## src/rtl/tt_arith_pkg.sv

```systemverilog
// tt_arith_pkg: shared op codes, FSM state encoding and sizing helper for the arithmetic unit
package tt_arith_pkg;
  localparam logic OP_ADD = 1'b1;
  localparam logic OP_MUL = 1'b0;
  typedef enum logic [1:0] {ST_IDLE, ST_MUL, ST_DONE} state_t;
  function automatic int clog2(input int v);
    int r;
    r = 0;
    while ((1 << r) < v) r++;
    return (r < 1) ? 1 : r;
  endfunction
endpackage

```

## src/rtl/shift_add_mul_step.sv

```systemverilog
// shift_add_mul_step: one radix-2 shift-add iteration, next accumulator and shifted multiplier
module shift_add_mul_step
  import tt_arith_pkg::*;
#(
  parameter int WIDTH = 3,
  localparam int RES_W = 2 * WIDTH,
  localparam int CW = clog2(WIDTH)
) (
  input  logic [RES_W-1:0] acc_i,
  input  logic [WIDTH-1:0] mcand_i,
  input  logic [WIDTH-1:0] mplier_i,
  input  logic [CW-1:0]    cnt_i,
  output logic [RES_W-1:0] acc_o,
  output logic [WIDTH-1:0] mplier_o
);
  localparam logic [CW-1:0] CMAX = CW'(WIDTH - 1);
  logic [RES_W-1:0] pp;
  // partial product weighted by the bit position currently at mplier[0]
  always_comb begin
    pp = RES_W'(mcand_i) << (CMAX - cnt_i);
    acc_o = mplier_i[0] ? acc_i + pp : acc_i;
    mplier_o = mplier_i >> 1;
  end
endmodule

```

## src/rtl/seq_add_mul_unit.sv

```systemverilog
// seq_add_mul_unit: single-cycle add or WIDTH-cycle shift-add multiply behind valid/ready handshakes
module seq_add_mul_unit
  import tt_arith_pkg::*;
#(
  parameter int WIDTH = 3,
  localparam int RES_W = 2 * WIDTH
) (
  input  logic             clk,
  input  logic             rst_n,
  input  logic             in_valid,
  output logic             in_ready,
  input  logic             op,
  input  logic [WIDTH-1:0] a,
  input  logic [WIDTH-1:0] b,
  output logic             out_valid,
  input  logic             out_ready,
  output logic [RES_W-1:0] result,
  output logic             busy
);
  localparam int CW = clog2(WIDTH);
  state_t state_q;
  logic [RES_W-1:0] acc_q, acc_d, result_q;
  logic [WIDTH-1:0] mcand_q, mplier_q, mplier_d;
  logic [CW-1:0] cnt_q;

  shift_add_mul_step #(.WIDTH(WIDTH)) u_step (
    .acc_i(acc_q),
    .mcand_i(mcand_q),
    .mplier_i(mplier_q),
    .cnt_i(cnt_q),
    .acc_o(acc_d),
    .mplier_o(mplier_d)
  );

  // control FSM and datapath registers; reset drops any operation in flight
  always_ff @(posedge clk) begin
    if (!rst_n) begin
      state_q <= ST_IDLE;
      acc_q <= '0;
      result_q <= '0;
      mcand_q <= '0;
      mplier_q <= '0;
      cnt_q <= '0;
    end else begin
      case (state_q)
        ST_IDLE:
          if (in_valid) begin
            if (op == OP_ADD) begin
              result_q <= RES_W'({1'b0, a} + {1'b0, b});
              state_q <= ST_DONE;
            end else begin
              mcand_q <= a;
              mplier_q <= b;
              acc_q <= '0;
              cnt_q <= CW'(WIDTH - 1);
              state_q <= ST_MUL;
            end
          end
        ST_MUL: begin
          acc_q <= acc_d;
          mplier_q <= mplier_d;
          if (cnt_q == '0) begin
            result_q <= acc_d;
            state_q <= ST_DONE;
          end else begin
            cnt_q <= cnt_q - CW'(1);
          end
        end
        ST_DONE: if (out_ready) state_q <= ST_IDLE;
        default: state_q <= ST_IDLE;
      endcase
    end
  end

  assign in_ready = state_q == ST_IDLE;
  assign out_valid = state_q == ST_DONE;
  assign busy = state_q != ST_IDLE;
  assign result = result_q;
endmodule
```

## config.mk

```make
export PLATFORM = asap7
export DESIGN_NAME = seq_add_mul_unit
export DESIGN_NICKNAME = d
export VERILOG_FILES = /design/src/rtl/tt_arith_pkg.sv /design/src/rtl/shift_add_mul_step.sv /design/src/rtl/seq_add_mul_unit.sv
export SDC_FILE = /design/constraint.sdc
export NUM_CORES = 1
export LEC_CHECK = 0
export BUFFER_PORTS_ARGS = -buffer_cell BUFx3_ASAP7_75t_R
export CORE_MARGIN = 1.5
export CORE_UTILIZATION = 50
export CORNER = TC
export DETAILED_ROUTE_END_ITERATION = 8
export PLACE_DENSITY = 0.76
export SLEW_MARGIN = 40
export SYNTH_ARGS = -nofsm -noshare
export SYNTH_HDL_FRONTEND = slang
export SYNTH_SLANG_ARGS = --single-unit
```

## constraint.sdc

```tcl
# times in ps, capacitances in fF
create_clock -name clk -period 850 [get_ports clk]
set_input_delay 170 -clock clk [delete_from_list [all_inputs] [get_ports clk]]
set_output_delay 170 -clock clk [all_outputs]
set_load 2 [all_outputs]
```

==> results_dict.tcl, run 1 <==
set metrics [dict create \
    fin_crit_ps 390 \
    insertedDiodeCount 0 \
    final_nets 210 \
    tightest_slew_ps 90.1 \
    die_y_um 9.55 \
    grtUsageTotal_pct 5.68 \
    overflow 0 \
    max_cap_viol_count 0 \
    gp_congestion 0.499 \
    tns_ps 0 \
    cts_hold_buf 0 \
    max_clock_freq_mhz 2570 \
    netlist_area_um2 21.5 \
    critPathRequiredTime_ps 680 \
    ir_worst_vdd_mv 1.13 \
    synth_nets 192 \
    cp.arrival_ps 220 \
    slew_headroom_pct 71.8 \
    clock_path_buffers 2 \
    start_util_pct 52.9 \
    final.setup_skew_ps 4.05 \
    grt_pass1_vias 1531 \
    viasPerCell 6.71 \
    clk_latency_ps 48 \
    h-tree-depth 1 \
    portBuffers 19 \
    rows 23 \
    drtPass1Iterations 3 \
    ys_warn_count 1 \
    coreArea_um2 40.6 \
    cts.sinks 22 \
    post-cts-setup-buffers 0 \
    critical_path_class "reg2out" \
    die_x_um 9.55 \
    cts_tree "done" \
    syn_inst 177 \
    max_stage_delay_ps 91 \
    num_vias 1610 \
    ant_nets 0 \
    synth.avg_cell_area_um2 0.121 \
    place_hpwl_um 328 \
    grt_max_degree 20 \
    cp_slowest_cell "DFFHQNx1" \
    area_growth_pct 13.2 \
    drv_slew 0 \
    p_leak_nw 22.1 \
    design_area_um2 24.3 \
    synthFlopType "DFFHQNx1" \
    clk_pin_slew_worst_paths_ps 37 \
    numCtsBuffers 3 \
    clockRootBuffer "BUFx2" \
    hold_viol 0 \
    rsz0062_at_grt "false" \
    pwr_density_cell_nw_per_um2 2890 \
    drt_wl_total_um 396 \
    pin_count 20 \
    crit_path_start_kind "flop" \
    status "finished, final reports clean" \
    post_cts_resized 0 \
    wl_per_cell_um 1.65 \
    setup_viol 0 \
    ys_seq_area_share_pct 29.9 \
    hold_path_class "reg2reg" \
    drt_iter0_markers 26 \
    crit_path_max_fanout 10 \
    end_kind "output pin" \
    yosysUniqueCellTypes 27 \
    dieArea_um2 91.3 \
    ys_seq_elements 22 \
    grt_pass1_wl_um 679 \
    path_cells "NAND2x1 > INVx1 > BUFx3" \
    ys_async_sr_fraction_pct 0 \
    post-route-drc-count 0 \
    place_area_um2 24.0 \
    drive_gt1_share_pct 41.8 \
    layout_worst_path_cycle_share_pct 45.9 \
]
==> report_power, final <==
part,total [mW],leakage (nW),internal [mW],switching (mW)
combinational,0.0195,16.9,0.00967,0.00978
clock,0.0152,0.341,0.00580,0.00940
sequential,0.0355,4.90,0.0330,0.00246
==> synth_stat cells, types with 3 or more instances <==
| cell type | number | area, µm² |
|---|---|---|
| AND2x2 | 16 | 1.40 |
| AND3x1 | 4 | 0.350 |
| AO21x1 | 16 | 1.40 |
| BUFx2 | 5 | 0.365 |
| DFFHQNx1 | 22 | 6.42 |
| FAx1 | 4 | 0.816 |
| INVx1 | 23 | 1.01 |
| NAND2x1 | 12 | 1.05 |
| NOR2x1 | 8 | 0.700 |
| OA211x2 | 16 | 1.87 |
| OA21x2 | 10 | 1.02 |
| OAI21x1 | 5 | 0.583 |
| OR2x2 | 4 | 0.350 |
| OR3x1 | 9 | 0.787 |
| XNOR2x2 | 3 | 0.481 |
| XOR2x2 | 3 | 0.481 |
==> worst paths after layout <==
kind | startpoint | to | slack [ps] | depth (start not counted)
min | mplier_q[1]$_SDFFE_PN0P_ | mplier_q[1]$_SDFFE_PN0P_ | 59 | 1
min reg2reg | mplier_q[1]$_SDFFE_PN0P_ | mplier_q[1]$_SDFFE_PN0P_ | 59 | 1
max reg2reg | cnt_q[1]$_SDFFE_PN0P_ | result[4]$_SDFFE_PN0P_ | 480 | 9
max | state_q[1]$_SDFFE_PN0P_ | in_ready | 460 | 3
==> stage by stage <==
stage	worst slack [ps]	std cells	power (mW)	utilization, %	hold WS (ps)
finish	460	240	0.0701	59.9	58.9
global route	452	240	0.0723	59.9	60.5
CTS	461	240	0.0704	59.9	57.9
detailed placement	483	236	0.0564	59.1	59.0
global placement	492	236	0.0561	59.1	57.3
floorplan	501	177	0.0520	-	55.4
==> kinds of logic (layout without fill, tap and decap cells) <==
logic type                 count (synthesis)  in the layout  synth area share, %
AOI/OAI and AO/OA                         59             59                 31.0
xor gates and xnor gates                   6              6                 4.48
adders and majority gates                  6              6                 5.02
buffers and inverters                     29             46                 7.06
DFF                                       22             22                 29.9
and+or+nand+nor                           55             55                 22.5
==> sequential cells by signal, indices dropped and copies added (netlist names) <==
signal / cells
mcand_q: 3
result: 6
acc_q: 6
cnt_q: 2
mplier_q: 3
state_q: 2
==> critical path, delay by kind of cell (launching register included) <==
family	cells	cell delay [ps]
and+or+nand+nor	1	33
buffers and inverters	2	45
DFF	1	91
==> cell type report <==
| cell class | instances | area, µm² |
|---|---|---|
| flip-flops and latches | 22 | 6.42 |
| well taps | 46 | 1.34 |
| repair buffers | 19 | 1.66 |
| multi-input cells | 126 | 13.5 |
| fillers | 232 | 16.3 |
| clock buffers | 4 | 0.335 |
| inverters | 23 | 1.01 |
==> per-layer routing <==
layer | track usage [%] | part of all wire, % | up-vias | wire, µm
M1 | - | - | 637 | -
M2 | 12.2 | 36 | 856 | 141
M3 | 11.7 | 51 | 99 | 200
M4 | 2.46 | 10 | 18 | 41
M5 | 1.18 | 3.3 | 0 | 13
M6 | 0 | 0 | 0 | 0
M7 | 0 | 0 | - | 0
==> placed cells by master (no fill, tap or decap), drive strengths merged <==
| cell type | instances |
|---|---|
| OR2 | 4 |
| AO221 | 3 |
| OR4 | 2 |
| DFFHQN | 22 |
| FA | 4 |
| AND2 | 16 |
| INV | 23 |
| AO21 | 16 |
| XNOR2 | 3 |
| XOR2 | 3 |
| OA21 | 10 |
| OR3 | 9 |
| NAND2 | 12 |
| AOI21 | 2 |
| MAJ | 2 |
| OAI21 | 5 |
| AND3 | 4 |
| BUF | 23 |
| OA211 | 16 |
| NOR2 | 8 |
| AOI211 | 2 |
| AO31 | 1 |
| OAI22 | 1 |
| AO32 | 3 |
No activity file was read; power rests on OpenSTA's default activity.
==> run 2, diff against run 1 <==
--- a/config.mk
+++ b/config.mk
@@ -10,7 +10,7 @@
 export CORE_UTILIZATION = 50
 export CORNER = TC
 export DETAILED_ROUTE_END_ITERATION = 8
-export PLACE_DENSITY = 0.76
+export PLACE_DENSITY = 0.78
 export SLEW_MARGIN = 40
 export SYNTH_ARGS = -nofsm -noshare
 export SYNTH_HDL_FRONTEND = slang
==> constraint.sdc (replaced) <==
# times in ps, capacitances in fF
create_clock -name clk -period 350 [get_ports clk]
set_input_delay 70 -clock clk [delete_from_list [all_inputs] [get_ports clk]]
set_output_delay 70 -clock clk [all_outputs]
set_load 2 [all_outputs]
==> run 2 against run 1 <==
Against the previous run:
- global-route usage grew 0.28 points
- die area unchanged
- cell area up 3.2%
- flip-flop and latch count stayed put
- worst setup slack worse by 450 ps
- clock skew decreased by 0.50 ps
- total power up 140%
- count of clock-buffer cells in the layout fell by 1
- cell count up 3.3%
- register-to-register slack worse by 470 ps
- critical endpoint is now result[4]$_SDFFE_PN0P_
- sequential share of layout area decreased by 0.70 points
- critical path type is now reg2reg
- sequential power rose by 140%
==> results_dict.tcl, run 2 (synthesized netlist as in run 1, its figures left out) <==
set metrics [dict create \
    cts.sinks 22 \
    max_clock_freq_mhz 2960 \
    dp_slack_ps 5.48 \
    area_growth_pct 16.8 \
    drive_gt1_share_pct 45.5 \
    setup_viol 0 \
    portBuffers 19 \
    drv_slew 0 \
    fin_util_pct 61.8 \
    cp_slowest_cell "DFFHQNx2" \
    place_hpwl_um 351 \
    h-tree-depth 1 \
    critical_path_class "reg2reg" \
    final_nets 219 \
    grt_max_degree 20 \
    path_delay_family "flip-flops" \
    insertedDiodeCount 0 \
    drt_wl_total_um 428 \
    clk_pin_slew_worst_paths_ps 35 \
    final_cell_mix "BUFx3 (27), INVx1 (22), DFFHQNx1 (20)" \
    layout_worst_path_cycle_share_pct 96.6 \
    end_kind "flop" \
    die_x_um 9.55 \
    hold_viol 0 \
    pin_count 20 \
    max_cap_viol_count 0 \
    status "finished, final reports clean" \
    crit_path_max_fanout 6 \
    cts_hold_buf 0 \
    die_y_um 9.55 \
    wl_per_cell_um 1.73 \
    final_common_cell "BUFx3" \
    setup_slack_ps 11.7 \
    drt_iter0_markers 66 \
    path_cells "INVx1 > OA21x2 > NOR2x1 > MAJx2 > FAx1 > XNOR2x2 > OAI21x1 > AND3x1 > OA211x2" \
    numCtsBuffers 3 \
    final.setup_skew_ps 3.55 \
    m2Wirelength_um 155 \
    design_area_um2 25.1 \
    cp.arrival_ps 376 \
    drtPass1Iterations 3 \
    path_buf_inv 1 \
    gp_congestion 0.509 \
    grt_pass1_vias 1495 \
    pwr_density_cell_nw_per_um2 6660 \
    rows 23 \
    coreArea_um2 40.6 \
    viasPerCell 6.65 \
    num_vias 1648 \
    p_leak_nw 23.9 \
    ant_nets 0 \
    place_area_um2 24.6 \
    hold_path_class "in2reg" \
    clockRootBuffer "BUFx2" \
    start_util_pct 52.9 \
    critPathRequiredTime_ps 387 \
    overflow 0 \
    dr_wl_m4_um 36 \
    crit_path_start_kind "flop" \
    m3WireLength_um 223 \
    tightest_slew_ps 86.3 \
    clock_path_buffers 2 \
    slew_headroom_pct 73.0 \
    stdcell_count 248 \
    dp_cells 243 \
    post-route-drc-count 0 \
    cts_tree "done" \
    grt_pass1_wl_um 701 \
    dieArea_um2 91.3 \
    clk_latency_ps 47 \
    max_stage_delay_ps 77 \
    fin_crit_ps 338 \
    grtUsageTotal_pct 5.96 \
    ir_worst_vdd_mv 2.53 \
]
==> run 2: changes by cell type in the layout (fill, tap and decap cells not counted) <==
cell | previous run | this run
BUFx3 | 19 | 27
BUFx4f | 1 | 0
BUFx6f | 0 | 1
DFFHQNx1 | 22 | 20
DFFHQNx2 | 0 | 2
INVx1 | 23 | 22
INVx2 | 0 | 1
==> run 2: stage by stage <==
stage                     setup TNS, ps  hold slack (ps)  total power [mW]
after floorplan                       0             55.4             0.126
after global placement                0             57.2             0.139
after detailed placement              0             57.3             0.139
after CTS                             0             41.9             0.167
after global routing             -0.225             40.6             0.172
final                                 0             41.9             0.167
==> run 2: cell type report <==
| class | instances | area [µm²] |
|---|---|---|
| Sequential cell | 22 | 6.44 |
| Timing Repair Buffer | 28 | 2.51 |
| Inverter | 23 | 1.02 |
| Tap cell | 46 | 1.34 |
| Clock buffer | 3 | 0.219 |
| Fill cell | 221 | 15.5 |
| Multi-Input combinational cell | 126 | 13.5 |
==> run 2: path summary, 6_finish.rpt <==
kind	start	to	slack [ps]	cells past startpoint
setup / recovery	cnt_q[0]$_SDFFE_PN0P_	result[4]$_SDFFE_PN0P_	12	9
hold / removal	out_ready	state_q[1]$_SDFFE_PN0P_	42	3
setup reg to reg	cnt_q[0]$_SDFFE_PN0P_	result[4]$_SDFFE_PN0P_	12	9
hold reg to reg	mplier_q[1]$_SDFFE_PN0P_	mplier_q[1]$_SDFFE_PN0P_	57	1
==> run 2: power by group <==
| part | total [mW] | switching [mW] | internal, mW |
|---|---|---|---|
| Sequential | 0.0844 | 0.00417 | 0.0803 |
| Clock | 0.0306 | 0.0216 | 0.00900 |
| Combinational | 0.0521 | 0.0264 | 0.0258 |
| Total | 0.167 | 0.0521 | 0.115 |
==> run 2: per-layer routing <==
| metal | up-vias | track usage (%) | share of wire (%) |
|---|---|---|---|
| M7 | - | 0 | 0 |
| M6 | 0 | 0 | 0 |
| M5 | 0 | 1.04 | 3.0 |
| M4 | 14 | 2.14 | 8.4 |
| M3 | 98 | 12.8 | 52 |
| M2 | 882 | 12.7 | 36 |
| M1 | 654 | - | - |
==> run 2: worst reg2reg max path, delay by kind of cell, from the launching register on <==
family                     cells  stage delay, ps
DFF                            1              77
xor gates and xnor gates       1              44
AOI/OAI and AO/OA              3              71
buffers and inverters          1              26
and+or+nand+nor                2              45
adders and majority gates      2              66
==> run 2: timing repair <==
item                                    CTS  global route
gates resized for setup                   0             3
setup buffers                             0             2
endpoints found under the setup margin    0             4
